==> src/rtl/decoder_8b10b_multilane_pkg.sv <==
// pkg_8b10b: shared 8b/10b code tables, K-code constants and decoded-symbol type
package pkg_8b10b;
  localparam logic [5:0] D6_RDN [32] = '{
    6'b100111, 6'b011101, 6'b101101, 6'b110001, 6'b110101, 6'b101001, 6'b011001, 6'b111000,
    6'b111001, 6'b100101, 6'b010101, 6'b110100, 6'b001101, 6'b101100, 6'b011100, 6'b010111,
    6'b011011, 6'b100011, 6'b010011, 6'b110010, 6'b001011, 6'b101010, 6'b011010, 6'b111010,
    6'b110011, 6'b100110, 6'b010110, 6'b110110, 6'b001110, 6'b101110, 6'b011110, 6'b101011
  };
  localparam logic [3:0] D4_RDN [8] = '{
    4'b1011, 4'b1001, 4'b0101, 4'b1100, 4'b1101, 4'b1010, 4'b0110, 4'b1110
  };
  localparam logic [5:0] K28_6B_RDN = 6'b001111;
  localparam logic [5:0] K28_6B_RDP = 6'b110000;
  localparam logic [3:0] A7_RDN = 4'b0111;
  localparam logic [3:0] A7_RDP = 4'b1000;
  localparam logic [9:0] K28_5_RDN = 10'h0FA;
  localparam logic [9:0] K28_5_RDP = 10'h305;
  localparam logic [9:0] K28_7_RDP = 10'h307;
  typedef struct packed {
    logic [7:0] data;
    logic       k;
    logic       comma;
    logic       code_err;
    logic       disp_err;
    logic       rd_out;
  } sym_dec_t;
  function automatic logic [2:0] ones6(input logic [5:0] v);
    ones6 = 3'd0;
    for (int n = 0; n < 6; n++) ones6 = ones6 + {2'b00, v[n]};
  endfunction
  // Unbalanced codes and 111000 flip for RD+; other balanced codes are shared
  function automatic logic [5:0] alt6(input logic [5:0] c);
    alt6 = (ones6(c) == 3'd3 && c != 6'b111000) ? c : ~c;
  endfunction
  function automatic logic [3:0] alt4(input logic [3:0] c);
    alt4 = (ones6({2'b00, c}) == 3'd2 && c != 4'b1100) ? c : ~c;
  endfunction
endpackage

==> src/rtl/decoder_8b10b_sym.sv <==
// decoder_8b10b_sym: combinational decode of one 10-bit symbol against an incoming RD
module decoder_8b10b_sym
  import pkg_8b10b::*;
(
  input  logic [9:0] sym,
  input  logic       rd_in,
  output sym_dec_t   dec
);
  logic [5:0] c6;
  logic [3:0] c4, f4;
  logic [2:0] w6, w4, wf;
  logic [4:0] x6, x;
  logic [2:0] y;
  logic       hit6, k28, rd6, rd4, d6, d4, bad6, bad4, k28_ok;
  logic       kx_set, a7_set, b7_set, misuse, kx7, code_err, disp_err, err;
  assign c6 = sym[9:4];
  assign c4 = sym[3:0];
  assign k28 = c6 == K28_6B_RDN || c6 == K28_6B_RDP;
  assign f4 = (c6 == K28_6B_RDP) ? ~c4 : c4;
  assign w6 = ones6(c6);
  assign w4 = ones6({2'b00, c4});
  assign wf = ones6({2'b00, f4});
  assign rd6 = (w6 > 3'd3 || c6 == 6'b000111) ? 1'b1 : (w6 < 3'd3 || c6 == 6'b111000) ? 1'b0 : rd_in;
  assign rd4 = (w4 > 3'd2 || c4 == 4'b0011) ? 1'b1 : (w4 < 3'd2 || c4 == 4'b1100) ? 1'b0 : rd6;
  assign d6 = (w6 == 3'd4 && rd_in) || (w6 == 3'd2 && !rd_in) || (c6 == 6'b111000 && rd_in) || (c6 == 6'b000111 && !rd_in);
  assign d4 = (w4 == 3'd3 && rd6) || (w4 == 3'd1 && !rd6) || (c4 == 4'b1100 && rd6) || (c4 == 4'b0011 && !rd6);
  assign bad6 = !(hit6 || k28);
  assign bad4 = w4 == 3'd0 || w4 == 3'd4;
  assign k28_ok = (wf == 3'd1 && f4 != 4'b0001) || (wf == 3'd2 && f4 != 4'b1100);
  assign x = k28 ? 5'd28 : x6;
  assign kx_set = hit6 && (x6 == 5'd23 || x6 == 5'd27 || x6 == 5'd29 || x6 == 5'd30);
  assign a7_set = x6 == 5'd17 || x6 == 5'd18 || x6 == 5'd20;
  assign b7_set = x6 == 5'd11 || x6 == 5'd13 || x6 == 5'd14;
  assign kx7 = kx_set && (c4 == A7_RDN || c4 == A7_RDP);
  assign misuse = !k28 && ((c4 == A7_RDN && !a7_set && !kx_set) || (c4 == A7_RDP && !b7_set && !kx_set) ||
                           (c4 == 4'b1110 && a7_set) || (c4 == 4'b0001 && b7_set));
  assign code_err = bad6 || bad4 || misuse || (k28 && !k28_ok);
  assign disp_err = d6 || d4;
  assign err = code_err || disp_err;
  // Table lookups; alternate-7 codes fall through to y=7
  always_comb begin
    hit6 = 1'b0;
    x6 = 5'd0;
    y = 3'd7;
    for (int n = 0; n < 32; n++)
      if (c6 == D6_RDN[n] || c6 == alt6(D6_RDN[n])) begin
        hit6 = 1'b1;
        x6 = n[4:0];
      end
    for (int n = 0; n < 8; n++)
      if (f4 == D4_RDN[n] || f4 == alt4(D4_RDN[n])) y = n[2:0];
  end
  // Assemble the result; errored symbols report zero data and no K
  always_comb begin
    dec.data = err ? 8'h00 : {y, x};
    dec.k = !err && (k28 || kx7);
    dec.comma = !err && k28 && (y == 3'd1 || y == 3'd5 || y == 3'd7);
    dec.code_err = code_err;
    dec.disp_err = disp_err;
    dec.rd_out = rd4;
  end
endmodule

==> src/rtl/decoder_8b10b_multilane.sv <==
// decoder_8b10b_multilane: LANES-wide 8b/10b decoder with chained RD, handshake register and error counter
module decoder_8b10b_multilane
  import pkg_8b10b::*;
#(
  parameter int LANES = 2,
  parameter int ERR_CNT_W = 16
) (
  input  logic                  clk,
  input  logic                  rst,
  input  logic [10*LANES-1:0]   s_data,
  input  logic                  s_valid,
  output logic                  s_ready,
  output logic [8*LANES-1:0]    m_data,
  output logic [LANES-1:0]      m_k,
  output logic [LANES-1:0]      m_comma,
  output logic [LANES-1:0]      m_code_err,
  output logic [LANES-1:0]      m_disp_err,
  output logic                  m_valid,
  input  logic                  m_ready,
  output logic                  rd_out,
  input  logic                  err_clr,
  output logic [ERR_CNT_W-1:0]  err_cnt
);
  logic [8*LANES-1:0] nxt_data;
  logic [LANES-1:0]   nxt_k, nxt_comma, nxt_code, nxt_disp, lane_err;
  logic [ERR_CNT_W:0] sum;
  logic               acc, rd_last;
  assign s_ready = !m_valid || m_ready;
  assign acc = s_valid && s_ready;
  assign lane_err = nxt_code | nxt_disp;
  for (genvar i = 0; i < LANES; i++) begin : g_lane
    sym_dec_t d;
    logic     rd_i, rd_o;
    if (i == 0) begin : g_head
      assign rd_i = rd_out;
    end else begin : g_tail
      assign rd_i = g_lane[i-1].rd_o;
    end
    decoder_8b10b_sym u_sym (.sym(s_data[10*i +: 10]), .rd_in(rd_i), .dec(d));
    assign rd_o = d.rd_out;
    assign nxt_data[8*i +: 8] = d.data;
    assign nxt_k[i] = d.k;
    assign nxt_comma[i] = d.comma;
    assign nxt_code[i] = d.code_err;
    assign nxt_disp[i] = d.disp_err;
  end
  assign rd_last = g_lane[LANES-1].rd_o;
  // Counter plus this beat's errored lanes, one bit of headroom for saturation
  always_comb begin
    sum = {1'b0, err_cnt};
    for (int n = 0; n < LANES; n++) sum = sum + {{ERR_CNT_W{1'b0}}, lane_err[n]};
  end
  // Output register, running disparity and saturating error counter
  always_ff @(posedge clk) begin
    if (rst) begin
      m_valid <= 1'b0;
      m_data <= '0;
      m_k <= '0;
      m_comma <= '0;
      m_code_err <= '0;
      m_disp_err <= '0;
      rd_out <= 1'b0;
      err_cnt <= '0;
    end else begin
      if (acc) begin
        m_valid <= 1'b1;
        m_data <= nxt_data;
        m_k <= nxt_k;
        m_comma <= nxt_comma;
        m_code_err <= nxt_code;
        m_disp_err <= nxt_disp;
        rd_out <= rd_last;
      end else if (m_ready) m_valid <= 1'b0;
      if (err_clr) err_cnt <= '0;
      else if (acc) err_cnt <= sum[ERR_CNT_W] ? '1 : sum[ERR_CNT_W-1:0];
    end
  end
endmodule

==> config.mk <==
export PLATFORM = asap7
export DESIGN_NAME = decoder_8b10b_multilane
export DESIGN_NICKNAME = d
export VERILOG_FILES = /design/src/rtl/decoder_8b10b_multilane_pkg.sv /design/src/rtl/decoder_8b10b_sym.sv /design/src/rtl/decoder_8b10b_multilane.sv
export SDC_FILE = /design/constraint.sdc
export NUM_CORES = 1
export LEC_CHECK = 0
export BUFFER_PORTS_ARGS = -buffer_cell BUFx2_ASAP7_75t_R
export CORE_MARGIN = 3
export CORE_UTILIZATION = 60
export CORNER = BC
export CTS_BUF_LIST = BUFx8_ASAP7_75t_R
export DETAILED_ROUTE_END_ITERATION = 10
export PLACE_DENSITY = 0.9
export SLEW_MARGIN = 0
export SYNTH_ARGS = -nofsm -noshare
export SYNTH_HDL_FRONTEND = slang
export SYNTH_SLANG_ARGS = --single-unit
==> constraint.sdc <==
# times in ps, capacitances in fF
create_clock -name clk -period 1700 [get_ports clk]
set_input_delay 340 -clock clk [delete_from_list [all_inputs] [get_ports clk]]
set_output_delay 340 -clock clk [all_outputs]
set_load 5 [all_outputs]
### Word level (Yosys, flattened, before mapping)

Index checks and enable logic that the tools add are counted.

| storage, ports and cells | value |
|---|---|
| output and inout bits | 43 |
| register bits after elaboration | 42 |

| cells by class | value |
|---|---|
| equal/unequal tests | 176 |
| bitwise logic cells | 3 |
| $add $sub $neg | 24 |
| magnitude comparators | 8 |
| reduce and logical (&&, ||, !) cells | 173 |
| multiplexer cells | 159 |

Operator list:

| kind | count |
|---|---|
| 6-bit == test, second input constant | 48 |
| 5-bit two-way mux | 34 |
| 6-bit by 5-bit == test with 1-bit output, second input constant | 28 |
| 1-bit logical OR | 103 |
| 6-bit by 4-bit == test with 1-bit output, second input constant | 14 |
| 1-bit two-way mux | 76 |
| 4-bit == test, second input constant | 18 |
| 3-bit two-way mux | 24 |
| 4-bit two-way mux | 18 |
| 5-bit == test, second input constant | 14 |
| 3-bit by 1-bit adder with 3-bit output | 16 |
| 1-bit logical AND | 47 |
| 6-bit by 3-bit == test with 1-bit output, second input constant | 6 |
| 4-bit by 3-bit == test with 1-bit output, second input constant | 8 |
| 5-bit by 4-bit == test with 1-bit output, second input constant | 6 |
| 3-bit == test, second input constant | 8 |
| 4-bit by 2-bit == test with 1-bit output, second input constant | 6 |
| 1-bit logical NOT | 19 |
| 3-bit by 1-bit == test with 1-bit output, second input constant | 6 |
| 3-bit by 2-bit == test with 1-bit output, second input constant | 6 |
| 16-bit by 1-bit adder with 17-bit output | 1 |
| 17-bit by 1-bit adder with 17-bit output | 1 |
| 4-bit by 1-bit == test with 1-bit output, second input constant | 4 |
| 16-bit two-way mux | 1 |
| 12 further kinds | 31 |

### Longest topological paths before layout

Gate-level depths: netlist of run 1.

| depth | value |
|---|---|
| word-level depth | 50 |
| mapped depth | 23 |
| gate-level depth less buffers | 18 |

### By module

A second synthesis of run 1 with hierarchy kept.

| unflattened totals | value |
|---|---|
| cells, all modules | 682 |
| area total of the unflattened synthesis | 75.831 um^2 |

Modules (own cells, without submodules):

| module | area an instance (um^2) | cells each | instances |
|---|---|---|---|
| decoder_8b10b_multilane | 27.527 | 213 | 1 |
| decoder_8b10b_sym (g_lane[0].u_sym) | 24.844 | 243 | 1 |
| decoder_8b10b_sym (g_lane[1].u_sym) | 23.459 | 226 | 1 |

### Worst setup path before layout of run 1

OpenSTA, ideal clock, no wires.

| timing | value |
|---|---|
| kind | input to register |
| start | in s_data[8] |
| end | reg err_cnt[6] |
| path slack | 853.0 ps |
| data arrival time | 831.9 ps |
| stages on the path | 22 |
| required time | 1684.9 ps |
| cell sequence | BUFx2 BUFx2 BUFx2 XNOR2x2 FAx1 OA31x2 OA21x2 OAI21x1 AO221x1 OA21x2 AND4x1 BUFx6f FAx1 AND3x1 NAND2x1 OR3x1 BUFx2 OR3x1 OR3x1 NOR2x1 BUFx2 OA21x2 |

| on the way | value |
|---|---|
| word-level cells in the longest chain between the ends | 50 |
| elaborated cells between the ends (all ways) | 227 |

Ends and longest elaborated chain:

| item | line | text |
|---|---|---|
| from (decl) | decoder_8b10b_multilane.sv:10 | `input logic [10*LANES-1:0] s_data,` |
| 6-bit by 5-bit == test with 1-bit output / 6-bit == test (equally long branches) | decoder_8b10b_sym.sv:46 | `if (c6 == D6_RDN[n] \|\| c6 == alt6(D6_RDN[n])) begin` |
| 1-bit logical OR | decoder_8b10b_sym.sv:46 |  |
| 1-bit two-way mux | decoder_8b10b_sym.sv:46 |  |
| 2-bit two-way mux (2 in a row) | decoder_8b10b_sym.sv:46 |  |
| 3-bit two-way mux (4 in a row) | decoder_8b10b_sym.sv:46 |  |
| 4-bit two-way mux (8 in a row) | decoder_8b10b_sym.sv:46 |  |
| 5-bit two-way mux (16 in a row) | decoder_8b10b_sym.sv:46 |  |
| 5-bit == test | decoder_8b10b_sym.sv:31 | `assign kx_set = hit6 && (x6 == 5'd23 \|\| x6 == 5'd27 \|\| x6 == 5'd29 \|\| x6 == 5'd30);` |
| (+6 left out) | n/a |  |
| 1-bit logical OR (2 in a row) | decoder_8b10b_sym.sv:35 | `assign misuse = !k28 && ((c4 == A7_RDN && !a7_set && !kx_set) \|\| (c4 == A7_RDP && !b7_set && !kx_set) \|\|` |
| 1-bit logical OR | decoder_8b10b_sym.sv:36 | `(c4 == 4'b1110 && a7_set) \|\| (c4 == 4'b0001 && b7_set));` |
| 1-bit logical AND | decoder_8b10b_sym.sv:35 |  |
| 1-bit logical OR (2 in a row) | decoder_8b10b_sym.sv:37 | `assign code_err = bad6 \|\| bad4 \|\| misuse \|\| (k28 && !k28_ok);` |
| 2-bit OR * | decoder_8b10b_multilane.sv:30 | `assign lane_err = nxt_code \| nxt_disp;` |
| 16-bit by 1-bit adder with 17-bit output | decoder_8b10b_multilane.sv:51 | `for (int n = 0; n < LANES; n++) sum = sum + {{ERR_CNT_W{1'b0}}, lane_err[n]};` |
| 17-bit by 1-bit adder with 17-bit output * | decoder_8b10b_multilane.sv:51 |  |
| 16-bit two-way mux * | decoder_8b10b_multilane.sv:75 | `else if (acc) err_cnt <= sum[ERR_CNT_W] ? '1 : sum[ERR_CNT_W-1:0];` |
| to (signal assigned) | decoder_8b10b_multilane.sv:75 |  |
| to (decl) | decoder_8b10b_multilane.sv:22 | `output logic [ERR_CNT_W-1:0] err_cnt` |

Every way passes the cells marked *; elsewhere a longest branch is shown, timed or not.
A chain may end at the register's enable or synchronous reset.

### Worst setup path after layout of run 1

| timing | value |
|---|---|
| start | in s_data[14] |
| end | reg err_cnt[9] |

| on the way | value |
|---|---|
| word-level cells in the longest chain between the ends | 49 |
| elaborated cells between the ends (all ways) | 208 |

Ends and longest elaborated chain:

| item | line |
|---|---|
| 6-bit by 5-bit == test with 1-bit output / 6-bit == test (equally long branches) | decoder_8b10b_sym.sv:46 |
| 1-bit logical OR | decoder_8b10b_sym.sv:46 |
| 1-bit two-way mux | decoder_8b10b_sym.sv:46 |
| 2-bit two-way mux (2 in a row) | decoder_8b10b_sym.sv:46 |
| 3-bit two-way mux (4 in a row) | decoder_8b10b_sym.sv:46 |
| 4-bit two-way mux (8 in a row) | decoder_8b10b_sym.sv:46 |
| 5-bit two-way mux (16 in a row) | decoder_8b10b_sym.sv:46 |
| 5-bit == test | decoder_8b10b_sym.sv:31 |
| (+5 left out) | n/a |
| 1-bit logical AND | decoder_8b10b_sym.sv:35 |
| 1-bit logical OR (2 in a row) | decoder_8b10b_sym.sv:35 |
| 1-bit logical OR | decoder_8b10b_sym.sv:36 |
| 1-bit logical AND | decoder_8b10b_sym.sv:35 |
| 1-bit logical OR (2 in a row) | decoder_8b10b_sym.sv:37 |
| 2-bit OR * | decoder_8b10b_multilane.sv:30 |
| 17-bit by 1-bit adder with 17-bit output * | decoder_8b10b_multilane.sv:51 |
| 16-bit two-way mux * | decoder_8b10b_multilane.sv:75 |

Marks and branches as above.

==> metrics, run 1 <==
Root Buffer=BUFx8; final setup fails=0; max_cap viols=0; hold_buf cts=0; Post-DP HPWL=1230 um; IO Port Bufs=67; GRT Resource Usage Total=0.0650; via count=5935; vias per cell=8.07; Critical Path RT=1729 ps; Skew-Pair Late Insertion Delay=37 ps; PostCTS Resize Cnt=0; WP data arrival=933 ps; placed inst area=72.9 um2; VDD IR max=1.01 mV; GPL Wtd Cong=0.588; main flop type after synthesis=DFFHQNx1; Final Slew Violations=0; outcome=finished clean; pwr dens=1720 mW/mm2; Residual DRC=0; worst hold path type=register to register; clk buf depth=2; P&R area growth vs syn=6.14%; final clock skew=1.75 ps; 1st-iter DRT viols=182; Initial Util=0.617; Synth Register Bits=42; Syn Inst Count=633; core area=113 um2; chip width=16.8 um; Post-synth ARST share=0; Worst-path clk slew=12 ps; DR pass1 iterations=4; CP Capture Type=register; critical path type=input port to register; sequential area share after synthesis=0.176; Avg Cell Area, Syn=0.110 um2; final non-filler cell total=735; # clock sinks=42; Cell Rows=39; Worst slew margin=0.717; worst-margin pin slew=90.7 ps; first-pass GRT wire length=2520 um; Mapped Area=69.8 um2; final net count=688; post-route ant nets=0; I/O pins=68; setup bufs post-CTS=0; total grt overflow=0; startpoint types=input port; period utilization=0.532; Peak Freq=1110 MHz; CTS Buf Count=5; Final Hold Fails=0; Netlist cell types=41; H-tree levels=2; leak pwr=0.0464 uW; Setup TNS=0 ps; yosys warns=1; unrepaired setup endpoints after global routing=no; Antenna diodes=0; Routed Wire Length=1590 um; routed len/inst=2.16 um; post-placement cell count=727; DIE AREA=282 um2; final instance area=74.1 um2; post-synth net total=665; Die Y=16.8 um; vias in the first global route=5236; Worst Path Max Fanout=26; R2R Setup Slk=1281 ps; largest net degree at the start of global routing=31; CTS tree=done; ratio of cells with drive above 1 in the final layout=0.346; total chip power=128 uW; minimum clock period=904 ps
## report_power, final
| part | leakage [uW] | internal (uW) | total [uW] | switching, uW |
|---|---|---|---|---|
| clock network | 0.000962 | 16.3 | 28.9 | 12.7 |
| logic | 0.0386 | 25.1 | 57.8 | 32.6 |
| registers | 0.00689 | 39.9 | 40.9 | 0.947 |
| total | 0.0464 | 81.4 | 128 | 46.3 |
## synthesized netlist by cell type (15+ instances only)
library cell  instances  area [um2]
NOR2x1               23        2.01
OA21x2               43        4.39
OR2x2                15        1.31
OA211x2              19        2.22
AO21x1               62        5.42
DFFHQNx1             42        12.2
AND2x2               31        2.71
OAI21x1              16        1.87
INVx1                80        3.50
BUFx2                44        3.21
OR3x1                30        2.62
AND3x1               29        2.54
NAND2x1              34        2.97
XNOR2x2              18        2.89
## routing by layer
layer	track usage	wire [um]	vias to the layer above
M6	0	0	0
M5	0.0157	51	0
M1	-	-	2284
M3	0.128	779	482
M7	0	0	-
M4	0.0163	198	53
M2	0.153	557	3116
## registers in the layout, indices dropped and copies added (netlist names)
name and count:
m_comma 2, m_data 16, m_code_err 2, rd_out 1, m_disp_err 2, m_valid 1
err_cnt 16, m_k 2
## cells by family (layout without fill, tap and decap cells)
kind of cell             after synthesis  in the layout  synth area share
AND/OR/NAND/NOR                      196            196             0.257
XOR/XNOR                              26             26            0.0598
adder cells (fa/ha/maj)                9              9            0.0242
AO/OA/AOI/OAI                        226            226             0.373
flip-flops                            42             42             0.176
buffers and inverters                134            158             0.110
## cell usage in the layout (no fill, tap or decap), types with 16 or more instances in the layout
| cell type | synthesis | routed |
|---|---|---|
| AND2x2 | 31 | 31 |
| AND3x1 | 29 | 29 |
| AO21x1 | 62 | 62 |
| BUFx2 | 44 | 67 |
| DFFHQNx1 | 42 | 42 |
| INVx1 | 80 | 81 |
| NAND2x1 | 34 | 34 |
| NOR2x1 | 23 | 23 |
| OA211x2 | 19 | 19 |
| OA21x2 | 43 | 43 |
| OAI21x1 | 16 | 16 |
| OR3x1 | 30 | 30 |
| XNOR2x2 | 18 | 18 |
## worst paths after layout
kind	startpoint	cells after the start	end
setup / recovery	s_data[14]	19	err_cnt[9]
hold / removal	m_data[3]	1	m_data[3]
setup reg to reg	rd_out	13	err_cnt[9]
hold reg to reg	m_data[3]	1	m_data[3]
## cell type report
cell class | count | area (um2)
flip-flops and latches | 42 | 12.2
fillers | 596 | 39.1
inverters | 83 | 3.67
clock buffers | 6 | 1.05
repair buffers | 67 | 4.88
multi-input cells | 457 | 49.8
well taps | 78 | 2.27
clock inverters | 2 | 0.102
## worst max-delay path, cell delays in order
cell     delay, ps
BUFx2           35
INVx1           39
AND4x1          47
XNOR2x2         33
FAx1            72
OA21x2          28
NAND2x1          7
OA211x2         23
AOI22x1         10
OA21x2          17
AND4x1          31
FAx1            33
AND3x1          32
NAND2x1         15
OR3x1           39
OR3x1           34
OR3x1           30
NOR2x1          32
OA21x2          26
## stage by stage
| step | worst slack (ps) | hold slack (ps) | util |
|---|---|---|---|
| final | 796 | 36.1 | 0.654 |
| after global routing | 781 | 37.8 | 0.654 |
| after CTS | 808 | 36.2 | 0.654 |
| after detailed placement | 763 | 36.0 | 0.644 |
| after global placement | 777 | 35.2 | 0.644 |
| after floorplan | 853 | 34.3 | - |
(Power assumes the default switching activity.)
==> inputs of run 2 (changes only) <==
Clock period 1700 ps to 840 ps, I/O delays scaled along.
==> run 2 against run 1 <==
  * Clock skew is 0.37 ps higher
  * Largest power group unchanged
  * Critical endpoint is now err_cnt[7]
  * Die area unchanged
  * Clock power is 83% higher
  * Critical path depth did not move
==> metrics, run 2 (synthesis results as in run 1) <==
WP data arrival=747 ps; FILL cells=567; Initial Util=0.617; final net count=689; Worst Path Max Fanout=24; Cell Rows=39; beginning of the worst hold path=m_comma[0]; P&R area growth vs syn=6.04%; Final Slew Violations=0; Die Y=16.8 um; startpoint types=input port; R2R Path End=err_cnt[11]; Setup TNS=0 ps; hold depth=1; H-tree levels=2; setup bufs post-CTS=0; leak pwr=0.0464 uW; 1st-iter DRT viols=213; R2R Setup Slk=420 ps; Routed Wire Length=1570 um; Sequential Power Share=0.327; total grt overflow=0; minimum clock period=719 ps; pwr dens=3420 mW/mm2; switching power share of the total=0.369; post-route ant nets=0; PostCTS Resize Cnt=0; final clock skew=2.12 ps; Skew-Pair Late Insertion Delay=37 ps; NetSw=93.5 uW; GRT Resource Usage Total=0.0639; critical path type=input port to register; Peak Freq=1390 MHz; CTS Buf Count=5; # clock sinks=42; Multi-input gate area=49.8 um2; DR pass1 iterations=4; Final Hold Fails=0; Worst-path clk slew=11 ps; ratio of cells with drive above 1 in the final layout=0.347; chip width=16.8 um; unrepaired setup endpoints after global routing=no; clock power share=0.209; Critical Path RT=868 ps; via count=5998; Internal=160 uW; first-pass GRT wire length=2500 um; DIE AREA=282 um2; Reg area=12.2 um2; outcome=finished clean; final setup fails=0; commonest non-fill, non-tap cell in the layout=INVx1; Combinational Power Share=0.464; GPL Wtd Cong=0.581; Worst slew margin=0.723; final instance area=74.0 um2; placed inst area=73.0 um2; post-route setup slack=121 ps; vias per cell=8.16; CTS tree=done; Hold Path Sink=m_comma[0]; Reg2Reg Depth=13; commonest non-fill, non-tap cells in the layout=INVx1, BUFx2, AO21x1; VDD IR max=1.79 mV; Regs by FF count=err_cnt x16, m_data x16; reg2reg start=rd_out; core area=113 um2; Antenna diodes=0; worst hold path type=register to register; Placement Setup Slack=85.7 ps; routed len/inst=2.14 um; CP Capture Type=register; Root Buffer=BUFx8; I/O pins=68; period utilization=0.856; largest net degree at the start of global routing=31; IO Port Bufs=67; clk buf depth=2; Residual DRC=0; max_cap viols=0; Post-DP HPWL=1210 um; vias in the first global route=5177; hold_buf cts=0; worst-margin pin slew=88.6 ps; Layout Utilization=0.654; Hold Slack=35.9 ps
## run 2: cell types whose count changed in the layout (fill, tap and decap cells not counted)
cell and change:
BUFx8 -1, INVx1 -1, INVx2 +1, BUFx3 +1
## run 2: layout make-up
| type | count | share of cell area |
|---|---|---|
| Multi-Input combinational cell | 457 | 0.673 |
| Sequential cell | 42 | 0.166 |
| Timing Repair Buffer | 68 | 0.0672 |
| Inverter | 83 | 0.0497 |
| Tap cell | 78 | 0.0307 |
| Clock buffer | 5 | 0.0118 |
| Clock inverter | 2 | 0.00158 |
## run 2: worst max-delay path: stages
cell	delay [ps]
BUFx2	36
FAx1	82
XOR2x2	39
FAx1	16
INVx1	23
AND2x2	20
OAI22x1	11
AND2x2	19
AO221x1	29
OA21x2	20
AND4x1	30
FAx1	33
AND3x1	32
NAND2x1	15
OR3x1	40
OR3x1	34
OR3x1	30
NOR2x1	32
OA21x2	26
## run 2: power groups by stage
stage | combinational (uW) | sequential, uW | clock [uW]
after floorplan | 105 | 84.9 | 0
after global placement | 115 | 85.1 | 0
after detailed placement | 117 | 85.2 | 0
after CTS | 117 | 82.8 | 53.1
after global routing | 122 | 82.9 | 55.1
final | 118 | 82.8 | 53.0
## run 2: through the flow
step	cells	total power, uW
after floorplan	633	190
after global placement	728	200
after detailed placement	728	202
after CTS	735	253
after global routing	735	260
final	735	253
## run 2: metal layers
layer	global-route usage	vias to the layer above	routed length, um
M7	0	-	0
M6	0	0	0
M5	0.0177	0	59
M4	0.0160	48	225
M3	0.122	567	747
M2	0.154	3098	541
M1	-	2285	-
## run 2: worst max-delay path by stage
stage	to	cells past startpoint	slack, ps	start
final	err_cnt[7]	19	121	s_data[15]
after global routing	err_cnt[7]	19	101	s_data[15]
after CTS	err_cnt[5]	18	129	s_data[6]
after detailed placement	err_cnt[11]	18	86	s_data[6]
after global placement	err_cnt[11]	18	100	s_data[6]
after floorplan	err_cnt[6]	22	165	s_data[8]
==> inputs of run 3 (changes only) <==
Settings changed: ABC_AREA from default to 1, PLACE_DENSITY 0.9 to 0.89.
==> run 3 against run 2 <==
  * Clock-buffer cell count unchanged
  * Sequential share of layout area down 2.1 points
  * Flip-flop and latch count unchanged
  * Die area up 7.8%
  * Synthesized area up 12%
  * Global-route usage down 0.11 points
  * Worst hold slack better by 5.7 ps
  * Sequential power down 0.8%
==> metrics, run 3 <==
most frequent cells after synthesis=INVx1, NOR2x1, NAND2x1; # clock sinks=42; commonest non-fill, non-tap cells in the layout=INVx1, NOR2x1, NAND2x1; setup bufs post-CTS=0; hold depth=1; Netlist cell types=39; post-synthesis adder-cell area fraction=0.0182; Die Y=17.4 um; FILL cells=690; DIE AREA=304 um2; VDD IR max=1.39 mV; leak pwr=0.0557 uW; sequential area share after synthesis=0.156; routed len/inst=1.83 um; Critical Path Max Stage Delay=70 ps; Reg2Reg Depth=17; largest net degree at the start of global routing=26; Final Slew Violations=0; unrepaired setup endpoints after global routing=no; post-synthesis compound-gate area fraction=0.264; Routed Wire Length=1600 um; final net count=825; clk buf depth=2; xor-xnor portion of the synthesized cell area=0.0514; routed wl M3=777 um; Root Buffer=BUFx8; Post-DP HPWL=1400 um; Peak Freq=1570 MHz; GRT Resource Usage Total=0.0629; ranking of synthesized cells by area=DFFHQNx1, NOR2x1, NAND2x1; minimum clock period=636 ps; Final Hold Fails=0; DR pass1 iterations=3; post-route ant nets=0; Mapped Area=78.3 um2; vias in the first global route=5790; Initial Util=0.621; H-tree levels=2; CTS Buf Count=5; CP Capture Type=register; Critical Path RT=868 ps; Hold Slack=41.7 ps; IO Port Bufs=67; via count=6058; worst hold path type=register to register; Worst Path Max Fanout=9; Residual DRC=0; hold_buf cts=0; Regs by FF count=err_cnt x16, m_data x16; count leader, synth=INVx1; max_cap viols=0; crit-path cells=BUFx2 > FAx1 > XOR2x2 > FAx1 > NAND2x1 > NOR2x1 > OAI21x1 > AND2x2 > NAND2x1 > NAND2x1 > NOR2x2 > FAx1 > AND3x1 > AND4x1 > AND3x1 > AND2x2 > NAND3x1 > NOR2x1 > AO21x1 > AND2x2; WP data arrival=665 ps; beginning of the worst hold path=m_code_err[1]; Synth Register Bits=42; 1st-iter DRT viols=134; commonest non-fill, non-tap cell in the layout=INVx1; outcome=finished clean; post-synth net total=773; Avg Cell Area, Syn=0.106 um2; Simple-Gate Fraction of Synth Area=0.407; first-pass GRT wire length=2640 um; Worst-path clk slew=12 ps; core area=126 um2; pwr dens=3000 mW/mm2; largest family of logic cells by synthesized area=simple AND/OR/NAND/NOR gates; total grt overflow=0; Post-synth ARST share=0; I/O pins=68; vias per cell=6.92; P&R area growth vs syn=7.95%; wl on M2=634 um; Slowest cell on crit path=FAx1; critical path type=input port to register; Cell Rows=41; Antenna diodes=0; Setup TNS=0 ps; M4 wire length=165 um; PostCTS Resize Cnt=0; main flop type after synthesis=DFFHQNx1; period utilization=0.758; reg2reg start=rd_out; Syn Inst Count=741; GPL Wtd Cong=0.552; CTS tree=done; worst-margin pin slew=126 ps; ratio of cells with drive above 1 in the final layout=0.231; Layout Utilization=0.670; cell taking the most area after synthesis=DFFHQNx1; Worst slew margin=0.607; startpoint types=input port; chip width=17.4 um; yosys warns=1; Skew-Pair Late Insertion Delay=37 ps; final setup fails=0; final clock skew=2.35 ps; Critical Path Start=s_data[15]; top cell type's share of synthesized area=0.156
[run 3: cell count changes after synthesis, sizes merged, moves of 17 or more]
| cell | change |
|---|---|
| NAND3 | +24 |
| NAND2 | +69 |
| OA211 | -18 |
| OR3 | -27 |
| AOI21 | +39 |
| NOR2 | +93 |
| INV | +48 |
| BUF | -29 |
| AO32 | -17 |
[run 3: worst max-delay path, delay by kind of cell]
family / cells / cell delay, ps
fa+ha+maj: 3 / 149
buf+inv: 1 / 22
compound gates: 2 / 26
xor+xnor: 1 / 39
simple gates: 13 / 255
[run 3: kinds of logic (layout without fill, tap and decap cells)]
| logic type | after synthesis | count (layout) |
|---|---|---|
| buf+inv | 153 | 205 |
| compound gates | 187 | 187 |
| xor+xnor | 25 | 25 |
| simple gates | 327 | 327 |
| fa+ha+maj | 7 | 7 |
| flops | 42 | 42 |
[run 3: path summary, 6_finish.rpt]
path / end / slack [ps]
worst max register to register: err_cnt[11] / 447
worst max-delay path: err_cnt[11] / 204
worst min register to register: m_code_err[1] / 42
worst min-delay path: m_code_err[1] / 42
[run 3: final cells by class]
cell class / count / area, um2 / share of cell area
multi-input combinational: 546 / 58.0 / 0.687
sequential: 42 / 12.2 / 0.145
inverter: 131 / 5.96 / 0.0706
timing repair buffer: 67 / 4.88 / 0.0578
tap: 82 / 2.39 / 0.0283
clock buffer: 5 / 0.875 / 0.0104
clock inverter: 2 / 0.117 / 0.00138
[run 3: power by group]
group	total [uW]	internal (uW)	leakage [uW]	switching [uW]
Combinational	119	42.5	0.0480	76.4
Sequential	82.1	80.2	0.00690	1.88
Clock	52.7	27.8	0.000826	24.9
[run 3: stage by stage]
step	cells	total power, uW	setup WS, ps	area (um2)
after floorplan	741	190	226	78.3
after global placement	868	202	170	83.5
after CTS	875	254	203	84.5
after global routing	875	262	182	84.5
after detailed placement	868	204	159	83.5
final	875	254	204	84.5
[run 3: layer usage]
layer | up-vias | track usage
M4 | 33 | 0.0179
M7 | - | 0
M6 | 0 | 0
M5 | 2 | 0.00768
M2 | 3223 | 0.148
M3 | 317 | 0.128
M1 | 2483 | -
